File: config.mk
export PLATFORM = ihp-sg13g2
export DESIGN_NAME = pipeline_ctrl_flat
export DESIGN_NICKNAME = d
export VERILOG_FILES = /design/src/rtl/pipeline_ctrl_if.sv /design/src/rtl/pipeline_ctrl.sv /design/src/flat_wrapper.sv
export SDC_FILE = /design/constraint.sdc
export NUM_CORES = 1
export LEC_CHECK = 0
export BUFFER_PORTS_ARGS = -buffer_cell sg13g2_buf_2
export CELL_PAD_IN_SITES_DETAIL_PLACEMENT = 1
export CELL_PAD_IN_SITES_GLOBAL_PLACEMENT = 1
export CORE_MARGIN = 25
export CORE_UTILIZATION = 45
export DETAILED_ROUTE_END_ITERATION = 6
export PLACE_DENSITY_LB_ADDON = 0.1
export SLEW_MARGIN = 20
export SYNTH_ARGS = -nofsm -noshare
export SYNTH_HDL_FRONTEND = slang
export SYNTH_SLANG_ARGS = --single-unit
export TNS_END_PERCENT = 50
File: constraint.sdc
create_clock -name clk -period 2.19 [get_ports clk]
set_input_delay 0.219 -clock clk [delete_from_list [all_inputs] [get_ports clk]]
set_output_delay 0.219 -clock clk [all_outputs]
set_load 0.01 [all_outputs]
File: src/rtl/pipeline_ctrl_if.sv
// -----------------------------------------------------------------------------
// pipeline_ctrl_if
// Bundle of the hazard/stall controller's handshake and control signals.
//   master : the pipeline datapath side; drives cache handshakes, hazard
//            operands and branch resolution, receives enables/flushes.
//   slave  : the controller (pipeline_ctrl).
// Parameters:
//   XLEN   PC / redirect target width
//   CNT_W  width of the saturating performance counters
// -----------------------------------------------------------------------------
interface pipeline_ctrl_if #(
  parameter int XLEN  = 32,
  parameter int CNT_W = 32
);
  // Cache handshakes
  logic             i_req;
  logic             i_resp;
  logic             d_req;
  logic             d_resp;
  // Hazard operands
  logic [4:0]       id_rs1;
  logic [4:0]       id_rs2;
  logic             id_use_rs1;
  logic             id_use_rs2;
  logic [4:0]       ex_rd;
  logic             ex_is_load;
  // Branch resolution
  logic             ex_br_taken;
  logic [XLEN-1:0]  ex_target;
  // Controls back to the datapath
  logic             load_pc;
  logic [1:0]       pc_sel;
  logic [XLEN-1:0]  redirect_pc;
  logic             load_if_id;
  logic             load_id_ex;
  logic             load_ex_mem;
  logic             load_mem_wb;
  logic             flush_if_id;
  logic             flush_id_ex;
  // Performance counters
  logic [CNT_W-1:0] stall_cycles;
  logic [CNT_W-1:0] flush_events;

  modport master (
    output i_req, i_resp, d_req, d_resp,
    output id_rs1, id_rs2, id_use_rs1, id_use_rs2, ex_rd, ex_is_load,
    output ex_br_taken, ex_target,
    input  load_pc, pc_sel, redirect_pc,
    input  load_if_id, load_id_ex, load_ex_mem, load_mem_wb,
    input  flush_if_id, flush_id_ex,
    input  stall_cycles, flush_events
  );

  modport slave (
    input  i_req, i_resp, d_req, d_resp,
    input  id_rs1, id_rs2, id_use_rs1, id_use_rs2, ex_rd, ex_is_load,
    input  ex_br_taken, ex_target,
    output load_pc, pc_sel, redirect_pc,
    output load_if_id, load_id_ex, load_ex_mem, load_mem_wb,
    output flush_if_id, flush_id_ex,
    output stall_cycles, flush_events
  );
endinterface

File: src/rtl/pipeline_ctrl.sv
// -----------------------------------------------------------------------------
// pipeline_ctrl
// Hazard and stall controller for a 5-stage pipeline. Produces the PC and
// pipe-register load enables plus IF/ID and ID/EX bubble controls, sequencing
// around I-cache misses, D-cache misses, load-use hazards and taken branches.
// A branch that resolves while a fetch is outstanding is parked in
// redirect_pc and applied once the fetch returns.
// Ports:
//   clk    clock, rising edge
//   reset  asynchronous active-low reset
//   bus    pipeline_ctrl_if.slave (handshakes, hazard operands, controls,
//          counters)
// All controls are combinational (same-cycle decisions); only the pending
// redirect and the two counters are registered.
// -----------------------------------------------------------------------------
module pipeline_ctrl #(
  parameter int CNT_W = 32,
  parameter int XLEN  = 32
) (
  input  logic            clk,
  input  logic            reset,
  pipeline_ctrl_if.slave  bus
);

  typedef enum logic [1:0] {
    PC_SEQ      = 2'd0,
    PC_BRANCH   = 2'd1,
    PC_REDIRECT = 2'd2
  } pc_sel_e;

  logic             pend_q, pend_d;
  logic [XLEN-1:0]  redir_q, redir_d;
  logic [CNT_W-1:0] stall_q, stall_d;
  logic [CNT_W-1:0] flush_q, flush_d;

  logic             mem_busy;
  logic             fetch_busy;
  logic             load_use;

  pc_sel_e          pc_sel;
  logic             load_pc, load_if_id, load_id_ex, load_ex_mem, load_mem_wb;
  logic             flush_if_id, flush_id_ex;

  assign mem_busy   = bus.d_req & ~bus.d_resp;
  assign fetch_busy = bus.i_req & ~bus.i_resp;
  assign load_use   = bus.ex_is_load && (bus.ex_rd != 5'd0) &&
                      ((bus.id_use_rs1 && (bus.id_rs1 == bus.ex_rd)) ||
                       (bus.id_use_rs2 && (bus.id_rs2 == bus.ex_rd)));

  always_comb begin
    // NOTE: every output and next-state gets a default before the priority
    // chain, so no path leaves a signal unassigned and no latch is inferred.
    load_pc     = 1'b0;
    load_if_id  = 1'b0;
    load_id_ex  = 1'b0;
    load_ex_mem = 1'b0;
    load_mem_wb = 1'b0;
    flush_if_id = 1'b0;
    flush_id_ex = 1'b0;
    pc_sel      = PC_SEQ;
    pend_d      = pend_q;
    redir_d     = redir_q;

    if (!reset) begin
      // Everything held at zero while in reset.
    end else if (mem_busy) begin
      // Full freeze; branch and load-use are re-evaluated once MEM drains.
    end else if (bus.ex_br_taken && !fetch_busy) begin
      load_pc     = 1'b1;
      load_if_id  = 1'b1;
      load_id_ex  = 1'b1;
      load_ex_mem = 1'b1;
      load_mem_wb = 1'b1;
      flush_if_id = 1'b1;
      flush_id_ex = 1'b1;
      pc_sel      = PC_BRANCH;
      // A fresh redirect supersedes any older parked target.
      pend_d      = 1'b0;
    end else if (bus.ex_br_taken && fetch_busy) begin
      // PC cannot move until the fetch returns: park the target, bubble EX.
      load_id_ex  = 1'b1;
      load_ex_mem = 1'b1;
      load_mem_wb = 1'b1;
      flush_id_ex = 1'b1;
      pend_d      = 1'b1;
      redir_d     = bus.ex_target;
    end else if (fetch_busy || load_use) begin
      // Hold front end, insert one bubble; the load moves on to MEM.
      load_id_ex  = 1'b1;
      load_ex_mem = 1'b1;
      load_mem_wb = 1'b1;
      flush_id_ex = 1'b1;
    end else begin
      load_pc     = 1'b1;
      load_if_id  = 1'b1;
      load_id_ex  = 1'b1;
      load_ex_mem = 1'b1;
      load_mem_wb = 1'b1;
      if (pend_q) begin
        // The instruction that just arrived is wrong-path: drop it.
        pc_sel      = PC_REDIRECT;
        flush_if_id = 1'b1;
        pend_d      = 1'b0;
      end
    end
  end

  // Saturating counters: stop at all-ones instead of wrapping.
  assign stall_d = (!load_pc && (stall_q != '1)) ? stall_q + 1'b1 : stall_q;
  assign flush_d = (flush_if_id && (flush_q != '1)) ? flush_q + 1'b1 : flush_q;

  always_ff @(posedge clk or negedge reset) begin
    if (!reset) begin
      pend_q  <= 1'b0;
      redir_q <= '0;
      stall_q <= '0;
      flush_q <= '0;
    end else begin
      // NOTE: non-blocking assignments so all state updates see pre-edge values.
      pend_q  <= pend_d;
      redir_q <= redir_d;
      stall_q <= stall_d;
      flush_q <= flush_d;
    end
  end

  assign bus.load_pc      = load_pc;
  assign bus.pc_sel       = pc_sel;
  assign bus.redirect_pc  = redir_q;
  assign bus.load_if_id   = load_if_id;
  assign bus.load_id_ex   = load_id_ex;
  assign bus.load_ex_mem  = load_ex_mem;
  assign bus.load_mem_wb  = load_mem_wb;
  assign bus.flush_if_id  = flush_if_id;
  assign bus.flush_id_ex  = flush_id_ex;
  assign bus.stall_cycles = stall_q;
  assign bus.flush_events = flush_q;

endmodule

File: src/flat_wrapper.sv
// flat-port wrapper written by rule: the top's interface ports become plain ports
module pipeline_ctrl_flat 
#(
  parameter int CNT_W = 32,
  parameter int XLEN  = 32
)
  (clk, reset, bus_i_req, bus_i_resp, bus_d_req, bus_d_resp, bus_id_rs1, bus_id_rs2, bus_id_use_rs1, bus_id_use_rs2, bus_ex_rd, bus_ex_is_load, bus_ex_br_taken, bus_ex_target, bus_load_pc, bus_pc_sel, bus_redirect_pc, bus_load_if_id, bus_load_id_ex, bus_load_ex_mem, bus_load_mem_wb, bus_flush_if_id, bus_flush_id_ex, bus_stall_cycles, bus_flush_events);
  pipeline_ctrl_if #(.XLEN(XLEN), .CNT_W(CNT_W)) bus_i ();
  input  logic clk;
  input  logic reset;
  input wire logic [$bits(bus_i.i_req)-1:0] bus_i_req;
  input wire logic [$bits(bus_i.i_resp)-1:0] bus_i_resp;
  input wire logic [$bits(bus_i.d_req)-1:0] bus_d_req;
  input wire logic [$bits(bus_i.d_resp)-1:0] bus_d_resp;
  input wire logic [$bits(bus_i.id_rs1)-1:0] bus_id_rs1;
  input wire logic [$bits(bus_i.id_rs2)-1:0] bus_id_rs2;
  input wire logic [$bits(bus_i.id_use_rs1)-1:0] bus_id_use_rs1;
  input wire logic [$bits(bus_i.id_use_rs2)-1:0] bus_id_use_rs2;
  input wire logic [$bits(bus_i.ex_rd)-1:0] bus_ex_rd;
  input wire logic [$bits(bus_i.ex_is_load)-1:0] bus_ex_is_load;
  input wire logic [$bits(bus_i.ex_br_taken)-1:0] bus_ex_br_taken;
  input wire logic [$bits(bus_i.ex_target)-1:0] bus_ex_target;
  output wire logic [$bits(bus_i.load_pc)-1:0] bus_load_pc;
  output wire logic [$bits(bus_i.pc_sel)-1:0] bus_pc_sel;
  output wire logic [$bits(bus_i.redirect_pc)-1:0] bus_redirect_pc;
  output wire logic [$bits(bus_i.load_if_id)-1:0] bus_load_if_id;
  output wire logic [$bits(bus_i.load_id_ex)-1:0] bus_load_id_ex;
  output wire logic [$bits(bus_i.load_ex_mem)-1:0] bus_load_ex_mem;
  output wire logic [$bits(bus_i.load_mem_wb)-1:0] bus_load_mem_wb;
  output wire logic [$bits(bus_i.flush_if_id)-1:0] bus_flush_if_id;
  output wire logic [$bits(bus_i.flush_id_ex)-1:0] bus_flush_id_ex;
  output wire logic [$bits(bus_i.stall_cycles)-1:0] bus_stall_cycles;
  output wire logic [$bits(bus_i.flush_events)-1:0] bus_flush_events;
  assign bus_i.i_req = bus_i_req;
  assign bus_i.i_resp = bus_i_resp;
  assign bus_i.d_req = bus_d_req;
  assign bus_i.d_resp = bus_d_resp;
  assign bus_i.id_rs1 = bus_id_rs1;
  assign bus_i.id_rs2 = bus_id_rs2;
  assign bus_i.id_use_rs1 = bus_id_use_rs1;
  assign bus_i.id_use_rs2 = bus_id_use_rs2;
  assign bus_i.ex_rd = bus_ex_rd;
  assign bus_i.ex_is_load = bus_ex_is_load;
  assign bus_i.ex_br_taken = bus_ex_br_taken;
  assign bus_i.ex_target = bus_ex_target;
  assign bus_load_pc = bus_i.load_pc;
  assign bus_pc_sel = bus_i.pc_sel;
  assign bus_redirect_pc = bus_i.redirect_pc;
  assign bus_load_if_id = bus_i.load_if_id;
  assign bus_load_id_ex = bus_i.load_id_ex;
  assign bus_load_ex_mem = bus_i.load_ex_mem;
  assign bus_load_mem_wb = bus_i.load_mem_wb;
  assign bus_flush_if_id = bus_i.flush_if_id;
  assign bus_flush_id_ex = bus_i.flush_id_ex;
  assign bus_stall_cycles = bus_i.stall_cycles;
  assign bus_flush_events = bus_i.flush_events;
  pipeline_ctrl #(.CNT_W(CNT_W), .XLEN(XLEN)) u_core (.clk(clk), .reset(reset), .bus(bus_i));
endmodule
==> flow_metrics.tcl, run 1 <==
set metrics [dict create \
    endpoint_kind "primary output" \
    num_antenna_cells 0 \
    violations "fanout limit" \
    grt_max_degree 17 \
    fp.dieArea_um2 34700 \
    core.rowCount 35 \
    report.power.total_mw 4.62 \
    start_util 0.465 \
    die_y_um 186 \
    avgSynthCellArea_um2 20.4 \
    rsz0062_at_grt "false" \
    internal_power_mw 3.67 \
    hold_viol 0 \
    vias 3597 \
    path_clk_slew_ns 0.04 \
    grt_pass1_vias 3906 \
    syn_inst 409 \
    cts_made_buffers 17 \
    crit_required_ns 1.97 \
    net-switching-power_mw 0.944 \
    globalplace.congestion 0.565 \
    syn_nets 466 \
    power.share.sequential 0.631 \
    clockBufferDepth 2 \
    worstPathMaxFanout 8 \
    finalSetupTns_ns 0 \
    cts_max_level 4 \
    finalCriticalPeriod_ns 1.81 \
    clock-sinks 97 \
    cts_tree "done" \
    syn_area_um2 8360 \
    clock_skew_ns 0.00410 \
    slew_headroom 0.860 \
    io_pins 162 \
    cts_hold_buf 0 \
    core-area_um2 18000 \
    tap_cells 0 \
    p_per_area_nw_per_um2 446 \
    post_cts_resized 0 \
    max_slew.worst_pin.slew_ns 0.351 \
    ant_nets 0 \
    netlist_top_cells_count "97 x dfrbpq_1, 39 x xor2_1, 34 x mux2_1" \
    arrival_ns 1.59 \
    setup-violations-final 0 \
    yosysMostFrequentCell "dfrbpq_1" \
    antenna_found_initial 0 \
    hold_class "input port to flop" \
    drv_fanout 1 \
    whs_path_depth 2 \
    first_pass_iters 4 \
    area_growth_pct 23.8 \
    p_comb_frac 0.145 \
    grt_util_all_layers 0.0741 \
    drtIter0Drc 203 \
    ys_top_cells_by_area "dfrbpq_1 57%, mux2_1 7.4%, xor2_1 6.8%" \
    dp_hpwl_mm 15.7 \
    ys_types 30 \
    ys_ff_latch 97 \
    clk_root_buffer_cell "buf_4" \
    ir_drop_uv 3930 \
    leakagePower_nw 479 \
    fmax_mhz 552 \
    startpoint_type "input port" \
    yosys.area.top_type "dfrbpq_1" \
    finalWirelength_mm 19.2 \
    routedWlPerCell_um 31.2 \
    maxCapViolCount 0 \
    status "finished with violations" \
    grt_pass1_wl_mm 28.6 \
    final_core_util 0.576 \
    p_clk_frac 0.224 \
    ys_seq_area_frac 0.568 \
    nNetsFinal 661 \
    fin_crit_sh 0.827 \
    r2r_cells 7 \
    final_max_slew_viol_count 0 \
    drc 0 \
    placedCellCount 585 \
    post-cts-setup-buffers 0 \
    die_w_um 186 \
    switching_share 0.204 \
    via_per_inst 5.83 \
    ys_warn_count 1 \
    drive_gt1_frac 0.300 \
    synth_ff_type "dfrbpq_1" \
    synth_top_cell_area_share 0.568 \
    fin_cells 617 \
    timing_worst_setup_path_type "input port to primary output" \
    portBuffers 161 \
    clock_latency_ns 0.34 \
    grt.overflow.total 0 \
]
==> flip-flops by register name (all words and copies together), names as in the netlist <==
signal	flops
u_core.bus.flush_events	32
u_core.bus.redirect_pc	32
u_core.bus.stall_cycles	32
u_core.pend_q	1
==> cells in the final DEF, fill, tap and decap left out <==
master,instances
buf_8,16
a21o_1,2
xor2_1,39
nor3_1,19
mux2_1,34
and2_1,9
nand2_1,24
nor4_1,23
nor2_1,12
or4_1,1
nand3b_1,7
nand3_1,19
inv_1,35
buf_2,162
nand2b_1,8
a21oi_1,1
buf_4,1
nor4_2,2
a221oi_1,1
and4_1,8
buf_1,37
nand4_1,15
inv_2,1
dfrbpq_1,97
a22oi_1,1
xnor2_1,31
or2_2,1
nor3_2,2
o21ai_1,4
and3_1,5
==> cell type report <==
type / instances / area [µm²]
Inverter: 21 / 116
Sequential cell: 97 / 4750
Clock buffer: 17 / 392
Multi-Input combinational cell: 268 / 3270
Clock inverter: 15 / 81.6
Timing Repair Buffer: 199 / 1740
Fill cell: 1164 / 7620
==> stage by stage <==
step | hold slack, ns | area (µm²) | worst slack (ns)
detailed placement | 0.281 | 9880 | 0.349
CTS | 0.0510 | 10400 | 0.342
floorplan | 0.290 | 8360 | 0.746
global placement | 0.275 | 9880 | 0.370
finish | 0.0687 | 10400 | 0.378
global route | 0.0339 | 10400 | 0.222
==> power groups by stage <==
stage | logic (mW) | clock network, mW | registers (mW)
final | 0.672 | 1.03 | 2.91
after global routing | 0.738 | 1.12 | 2.94
after CTS | 0.691 | 1.06 | 2.92
after detailed placement | 0.686 | 0 | 2.94
after global placement | 0.669 | 0 | 2.93
after floorplan | 0.249 | 0 | 2.96
==> routing by layer <==
layer	wire [µm]	vias to the layer above	global-route usage
Metal1	-	1898	-
Metal2	10800	1673	0.191
Metal3	8260	26	0.114
Metal4	124	0	0
Metal5	0	-	0
==> worst max-delay path: stages <==
cell and delay, ns:
buf_2 0.07, xor2_1 0.11, nor4_1 0.21, a22oi_1 0.19
o21ai_1 0.18, buf_2 0.15, buf_1 0.14, buf_1 0.17
inv_1 0.06, buf_2 0.09
==> path summary, 6_finish.rpt <==
kind | startpoint | end | slack [ns]
max | bus_ex_rd[3] | bus_flush_if_id | 0.38
min | bus_ex_target[23] | u_core.bus.redirect_pc[23]$_DFFE_PN0P_ | 0.07
max reg2reg | u_core.bus.flush_events[2]$_DFFE_PN0P_ | u_core.bus.flush_events[12]$_DFFE_PN0P_ | 0.52
min reg2reg | u_core.bus.stall_cycles[12]$_DFFE_PN0P_ | u_core.bus.stall_cycles[12]$_DFFE_PN0P_ | 0.29
max in group asynchronous | reset | u_core.bus.flush_events[23]$_DFFE_PN0P_ | 1.32
min in group asynchronous | reset | u_core.bus.redirect_pc[21]$_DFFE_PN0P_ | 0.23
==> logic make-up (layout without fill, tap and decap cells) <==
kind of cell / count (synthesis) / in the layout / synth area share
and+or+nand+nor: 155 / 155 / 0.185
buffers and inverters: 44 / 252 / 0.0401
AOI/OAI and AO/OA: 9 / 9 / 0.0115
muxes: 34 / 34 / 0.0738
xor gates and xnor gates: 70 / 70 / 0.122
DFF: 97 / 97 / 0.568
Note: power is estimated with default switching activity, not from simulation.
==> run 2: changes to the inputs <==
- CORE_UTILIZATION: 45 -> 41
- clock period: 2.19 -> 1.79 ns (I/O delays scaled with it)
==> flow_metrics.tcl, run 2 (same netlist as run 1, synthesis figures left out) <==
set metrics [dict create \
    status "finished with violations" \
    violations "fanout limit" \
    drv_fanout 1 \
    nFillCells 1272 \
    hold_class "input port to flop" \
    antenna_found_initial 0 \
    crit_top_cell "buf_2" \
    area_growth_pct 29.8 \
    ant_nets 0 \
    slowest_delay_ns 0.23 \
    setup-violations-final 0 \
    final_cell_mix "166 x buf_2, 97 x dfrbpq_1, 39 x xor2_1" \
    final_common_cell "buf_2" \
    arrival_ns 1.42 \
    fmax_mhz 625 \
    endpoint_kind "primary output" \
    startpoint_type "input port" \
    globalplace.congestion 0.567 \
    final_max_slew_viol_count 0 \
    fp.dieArea_um2 37200 \
    leakagePower_nw 583 \
    max_slew.worst_pin.slew_ns 0.282 \
    cts_tree "done" \
    clock_latency_ns 0.30 \
    grt_pass1_vias 3973 \
    grt_max_degree 17 \
    nNetsFinal 666 \
    crit_required_ns 1.61 \
    cts_made_buffers 17 \
    path_clk_slew_ns 0.03 \
    finalWirelength_mm 19.8 \
    die_w_um 193 \
    metal2_length_mm 11.5 \
    cp_slowest_cell "nor4_1" \
    p_per_area_nw_per_um2 594 \
    dp_hpwl_mm 15.9 \
    num_antenna_cells 0 \
    grt_pass1_wl_mm 29.5 \
    portBuffers 161 \
    clockBufferDepth 2 \
    io_pins 162 \
    hold_viol 0 \
    worstPathMaxFanout 8 \
    clock-sinks 97 \
    drc 0 \
    via_per_inst 5.82 \
    wl_metal3_mm 8.17 \
    post_cts_resized 0 \
    drtIter0Drc 167 \
    timing_worst_setup_path_type "input port to primary output" \
    finalSetupTns_ns 0 \
    grt_util_all_layers 0.0713 \
    metal4WireLength_um 131 \
    post-cts-setup-buffers 0 \
    first_pass_iters 4 \
    core.rowCount 37 \
    fin_crit_sh 0.894 \
    maxCapViolCount 0 \
    grt.overflow.total 0 \
    vias 3621 \
    core-area_um2 19900 \
    cts_hold_buf 0 \
    fin_ws_ns 0.190 \
    tap_cells 0 \
    slew_headroom 0.887 \
    die_y_um 193 \
    start_util 0.421 \
    rsz0062_at_grt "false" \
    clock_skew_ns 0.00790 \
    ir_drop_uv 3040 \
    routedWlPerCell_um 31.8 \
    clk_root_buffer_cell "buf_8" \
    finalCriticalPeriod_ns 1.60 \
    drive_gt1_frac 0.314 \
    cts_max_level 4 \
    crit_path_cell_trace "buf_2, xor2_1, nor4_1, a22oi_1, o21ai_1, buf_8, buf_1, inv_1, buf_2" \
    pre_cts_ws_ns 0.148 \
]
[run 2: per-stage QoR]
step	cell area [µm²]	power, mW	util	hold slack (ns)	instances
2_1_floorplan	8360	3.93	-	0.276	409
3_3_place_gp	10000	4.42	0.504	0.279	590
3_5_place_dp	10000	4.45	0.504	0.282	590
4_1_cts	10900	6.52	0.546	0.0447	622
5_1_grt	10900	6.70	0.546	0.0334	622
6_report	10900	6.45	0.546	0.0699	622
[run 2: layout make-up]
| class | count | area (µm²) | area share |
|---|---|---|---|
| sequential | 97 | 4750 | 0.438 |
| clock inverter | 15 | 81.6 | 0.00752 |
| inverter | 21 | 116 | 0.0107 |
| clock buffer | 17 | 749 | 0.0691 |
| multi-input combinational | 268 | 3270 | 0.302 |
| timing repair buffer | 204 | 1880 | 0.173 |
[run 2: metal layers]
metal | up-vias | share of wire | GRT usage
Metal1 | 1903 | - | -
Metal2 | 1691 | 0.58 | 0.189
Metal3 | 27 | 0.41 | 0.106
Metal4 | 0 | 0.0066 | 0
Metal5 | - | 0 | 0
[run 2: worst max-delay path, delay by kind of cell]
family	cells	cell delay, ns
buffers and inverters	5	0.50
XOR/XNOR	1	0.11
AND/OR/NAND/NOR	1	0.23
AO/OA/AOI/OAI	2	0.39
[run 2: path summary, 6_finish.rpt]
kind,slack [ns],end,startpoint,cells after the start
worst max-delay path,0.19,bus_flush_if_id,bus_ex_rd[3],9
worst min-delay path,0.07,u_core.bus.redirect_pc[2]$_DFFE_PN0P_,bus_ex_target[2],2
worst max register to register,0.20,u_core.bus.flush_events[10]$_DFFE_PN0P_,u_core.bus.flush_events[3]$_DFFE_PN0P_,7
worst min register to register,0.29,u_core.bus.flush_events[21]$_DFFE_PN0P_,u_core.bus.flush_events[21]$_DFFE_PN0P_,1
max in group asynchronous,0.71,u_core.bus.flush_events[28]$_DFFE_PN0P_,reset,6
min in group asynchronous,0.28,u_core.bus.stall_cycles[27]$_DFFE_PN0P_,reset,2
[run 2: report_power, final]
group          total, mW  internal [mW]  switching [mW]
clock               2.05           1.36           0.688
sequential          3.57           3.39           0.183
combinational      0.829          0.425           0.405
total               6.45           5.17            1.28
==> run 3: changes to the inputs <==
- ABC_AREA: unset -> 1
- RECOVER_POWER: unset -> 25
==> flow_metrics.tcl, run 3 <==
set metrics [dict create \
    hold_class "input port to flop" \
    yosys.area.top_type "dfrbpq_1" \
    endpoint_kind "flop" \
    arrival_ns 2.51 \
    path_clk_slew_ns 0.03 \
    syn_area_um2 9040 \
    p_comb_frac 0.140 \
    setup-violations-final 64 \
    yosysMostFrequentCell "dfrbpq_1" \
    ir_drop_uv 14700 \
    via_per_inst 5.33 \
    fin_crit_sh 1.30 \
    ys_ff_latch 97 \
    die_w_um 198 \
    final_max_slew_viol_count 0 \
    netlist_top_cells_count "97 x dfrbpq_1, 93 x nand2_1, 48 x nand3_1" \
    rsz0062_at_grt "true" \
    cts_made_buffers 17 \
    ant_nets 0 \
    clk_root_buffer_cell "buf_8" \
    avgSynthCellArea_um2 17.4 \
    grt_util_all_layers 0.0801 \
    final_core_util 0.597 \
    drtIter0Drc 215 \
    final_common_cell "buf_1" \
    final_cell_mix "160 x buf_1, 158 x buf_2, 91 x dfrbpq_1" \
    status "finished with violations" \
    tap_cells 0 \
    whs_path_depth 2 \
    synth_top_cell_area_share 0.526 \
    drc 0 \
    maxCapViolCount 0 \
    die_y_um 198 \
    startpoint_type "flop" \
    grt_max_degree 17 \
    ys_seq_area_frac 0.526 \
    clock-sinks 97 \
    seqCellArea_um2 4760 \
    nFillCells 1434 \
    finalCriticalPeriod_ns 2.33 \
    timing_worst_setup_path_type "flop to flop" \
    routedWlPerCell_um 27.7 \
    cts_tree "done" \
    p_per_area_nw_per_um2 501 \
    core.rowCount 38 \
    clock_skew_ns 0.00861 \
    clock_latency_ns 0.30 \
    area_growth_pct 40.3 \
    core-area_um2 21200 \
    dp_hpwl_mm 18.3 \
    ys_types 35 \
    slew_headroom 0.893 \
    grt_pass1_vias 5060 \
    violations "fanout limit, setup timing" \
    finalWirelength_mm 23.9 \
    globalplace.congestion 0.580 \
    internal_power_mw 5.11 \
    p_clk_frac 0.324 \
    r2r_cells 21 \
    switching_share 0.196 \
    fmax_mhz 430 \
    net-switching-power_mw 1.24 \
    whs_ns 0.0675 \
    antenna_found_initial 0 \
    multiInputGateArea_um2 3970 \
    ys_top_cells_by_area "dfrbpq_1 53%, nand2_1 7.5%, mux2_1 6.4%" \
    crit_required_ns 1.97 \
    power.share.sequential 0.536 \
    vias 4590 \
    worstPathMaxFanout 2 \
    clockBufferDepth 2 \
    drive_gt1_frac 0.319 \
    nNetsFinal 905 \
    leakagePower_nw 532 \
    num_antenna_cells 0 \
    max_slew.worst_pin.slew_ns 0.267 \
    hold_viol 0 \
    portBuffers 161 \
    start_util 0.426 \
    io_pins 162 \
    drv_fanout 1 \
    cts_hold_buf 0 \
    fin_ws_ns -0.538 \
    ys_warn_count 1 \
    syn_inst 520 \
    syn_nets 577 \
    grt_pass1_wl_mm 35.8 \
    fp.dieArea_um2 39400 \
    synth_ff_type "dfrbpq_1" \
    cts_max_level 4 \
    grt.overflow.total 0 \
    first_pass_iters 4 \
]
[run 3: changes by cell type in the layout (fill, tap and decap cells not counted), moves of 21 or more]
cell	before	now
buf_1	32	160
inv_1	35	56
nand2_1	24	51
nand2_2	0	48
nand3_1	19	48
nor2b_1	0	22
xor2_1	39	14
[run 3: worst max-delay path, cell delays in order (launching register included)]
cell	delay (ns)
dfrbpq_2	0.19
nand2_2	0.06
nor2b_2	0.07
nand2_2	0.07
nor2_2	0.09
nand3_1	0.12
nor2b_2	0.08
buf_1	0.09
nand2_2	0.07
nor2_2	0.08
nand3_1	0.15
nor3_2	0.13
nand3_1	0.13
nor4_2	0.16
nand4_1	0.20
nor2_2	0.10
buf_1	0.08
buf_1	0.07
buf_2	0.08
nand2_2	0.05
xor2_1	0.10
nand2_1	0.03
[run 3: cells by family after synthesis]
family | synth area share
AO/OA/AOI/OAI | 0.0329
flip-flops | 0.526
AND/OR/NAND/NOR | 0.247
buffers and inverters | 0.0596
XOR/XNOR | 0.0707
multiplexers | 0.0642
[run 3: cell type report]
cell class | instances | area share
clock buffers | 17 | 0.0591
clock inverters | 15 | 0.00644
inverters | 42 | 0.0182
multi-input cells | 359 | 0.313
flip-flops and latches | 97 | 0.375
repair buffers | 331 | 0.228
[run 3: layer usage]
layer / part of all wire / global-route usage / wire (µm)
Metal2: 0.54 / 0.199 / 12900
Metal3: 0.44 / 0.129 / 10600
Metal4: 0.014 / 0 / 337
Metal5: 0 / 0 / 0
[run 3: path summary, 6_finish.rpt]
check	start	endpoint	slack, ns
worst max-delay path	u_core.bus.stall_cycles[0]$_DFFE_PN0P_	u_core.bus.stall_cycles[30]$_DFFE_PN0P_	-0.54
worst min-delay path	bus_ex_target[14]	u_core.bus.redirect_pc[14]$_DFFE_PN0P_	0.07
worst max register to register	u_core.bus.stall_cycles[0]$_DFFE_PN0P_	u_core.bus.stall_cycles[30]$_DFFE_PN0P_	-0.54
worst min register to register	u_core.bus.flush_events[17]$_DFFE_PN0P_	u_core.bus.flush_events[17]$_DFFE_PN0P_	0.29
max in group asynchronous	reset	u_core.bus.stall_cycles[24]$_DFFE_PN0P_	0.64
min in group asynchronous	reset	u_core.bus.redirect_pc[4]$_DFFE_PN0P_	0.29
[run 3: stage by stage]
step | setup slack [ns] | TNS [ns] | instance area [µm²] | std cells | power, mW
floorplan | -0.458 | -21.99 | 9140 | 520 | 3.82
global placement | -0.257 | -13.30 | 11200 | 770 | 4.29
detailed placement | -0.362 | -18.53 | 11200 | 770 | 4.32
CTS | -0.331 | -17.91 | 12500 | 850 | 6.40
global route | -0.788 | -44.42 | 12700 | 861 | 6.60
finish | -0.538 | -30.14 | 12700 | 861 | 6.35
[run 3: what timing repair did]
action	in CTS	in global routing
resized for setup	21	34
setup buffers	49	18
endpoints found under the setup margin	64	65
gates cloned	0	0
pin swaps	10	17
[run 3: power groups by stage]
stage	combinational [mW]	sequential, mW	clock [mW]
after floorplan	0.312	3.51	0
after global placement	0.862	3.42	0
after detailed placement	0.891	3.43	0
after CTS	0.899	3.41	2.09
after global routing	0.990	3.43	2.18
final	0.891	3.41	2.06
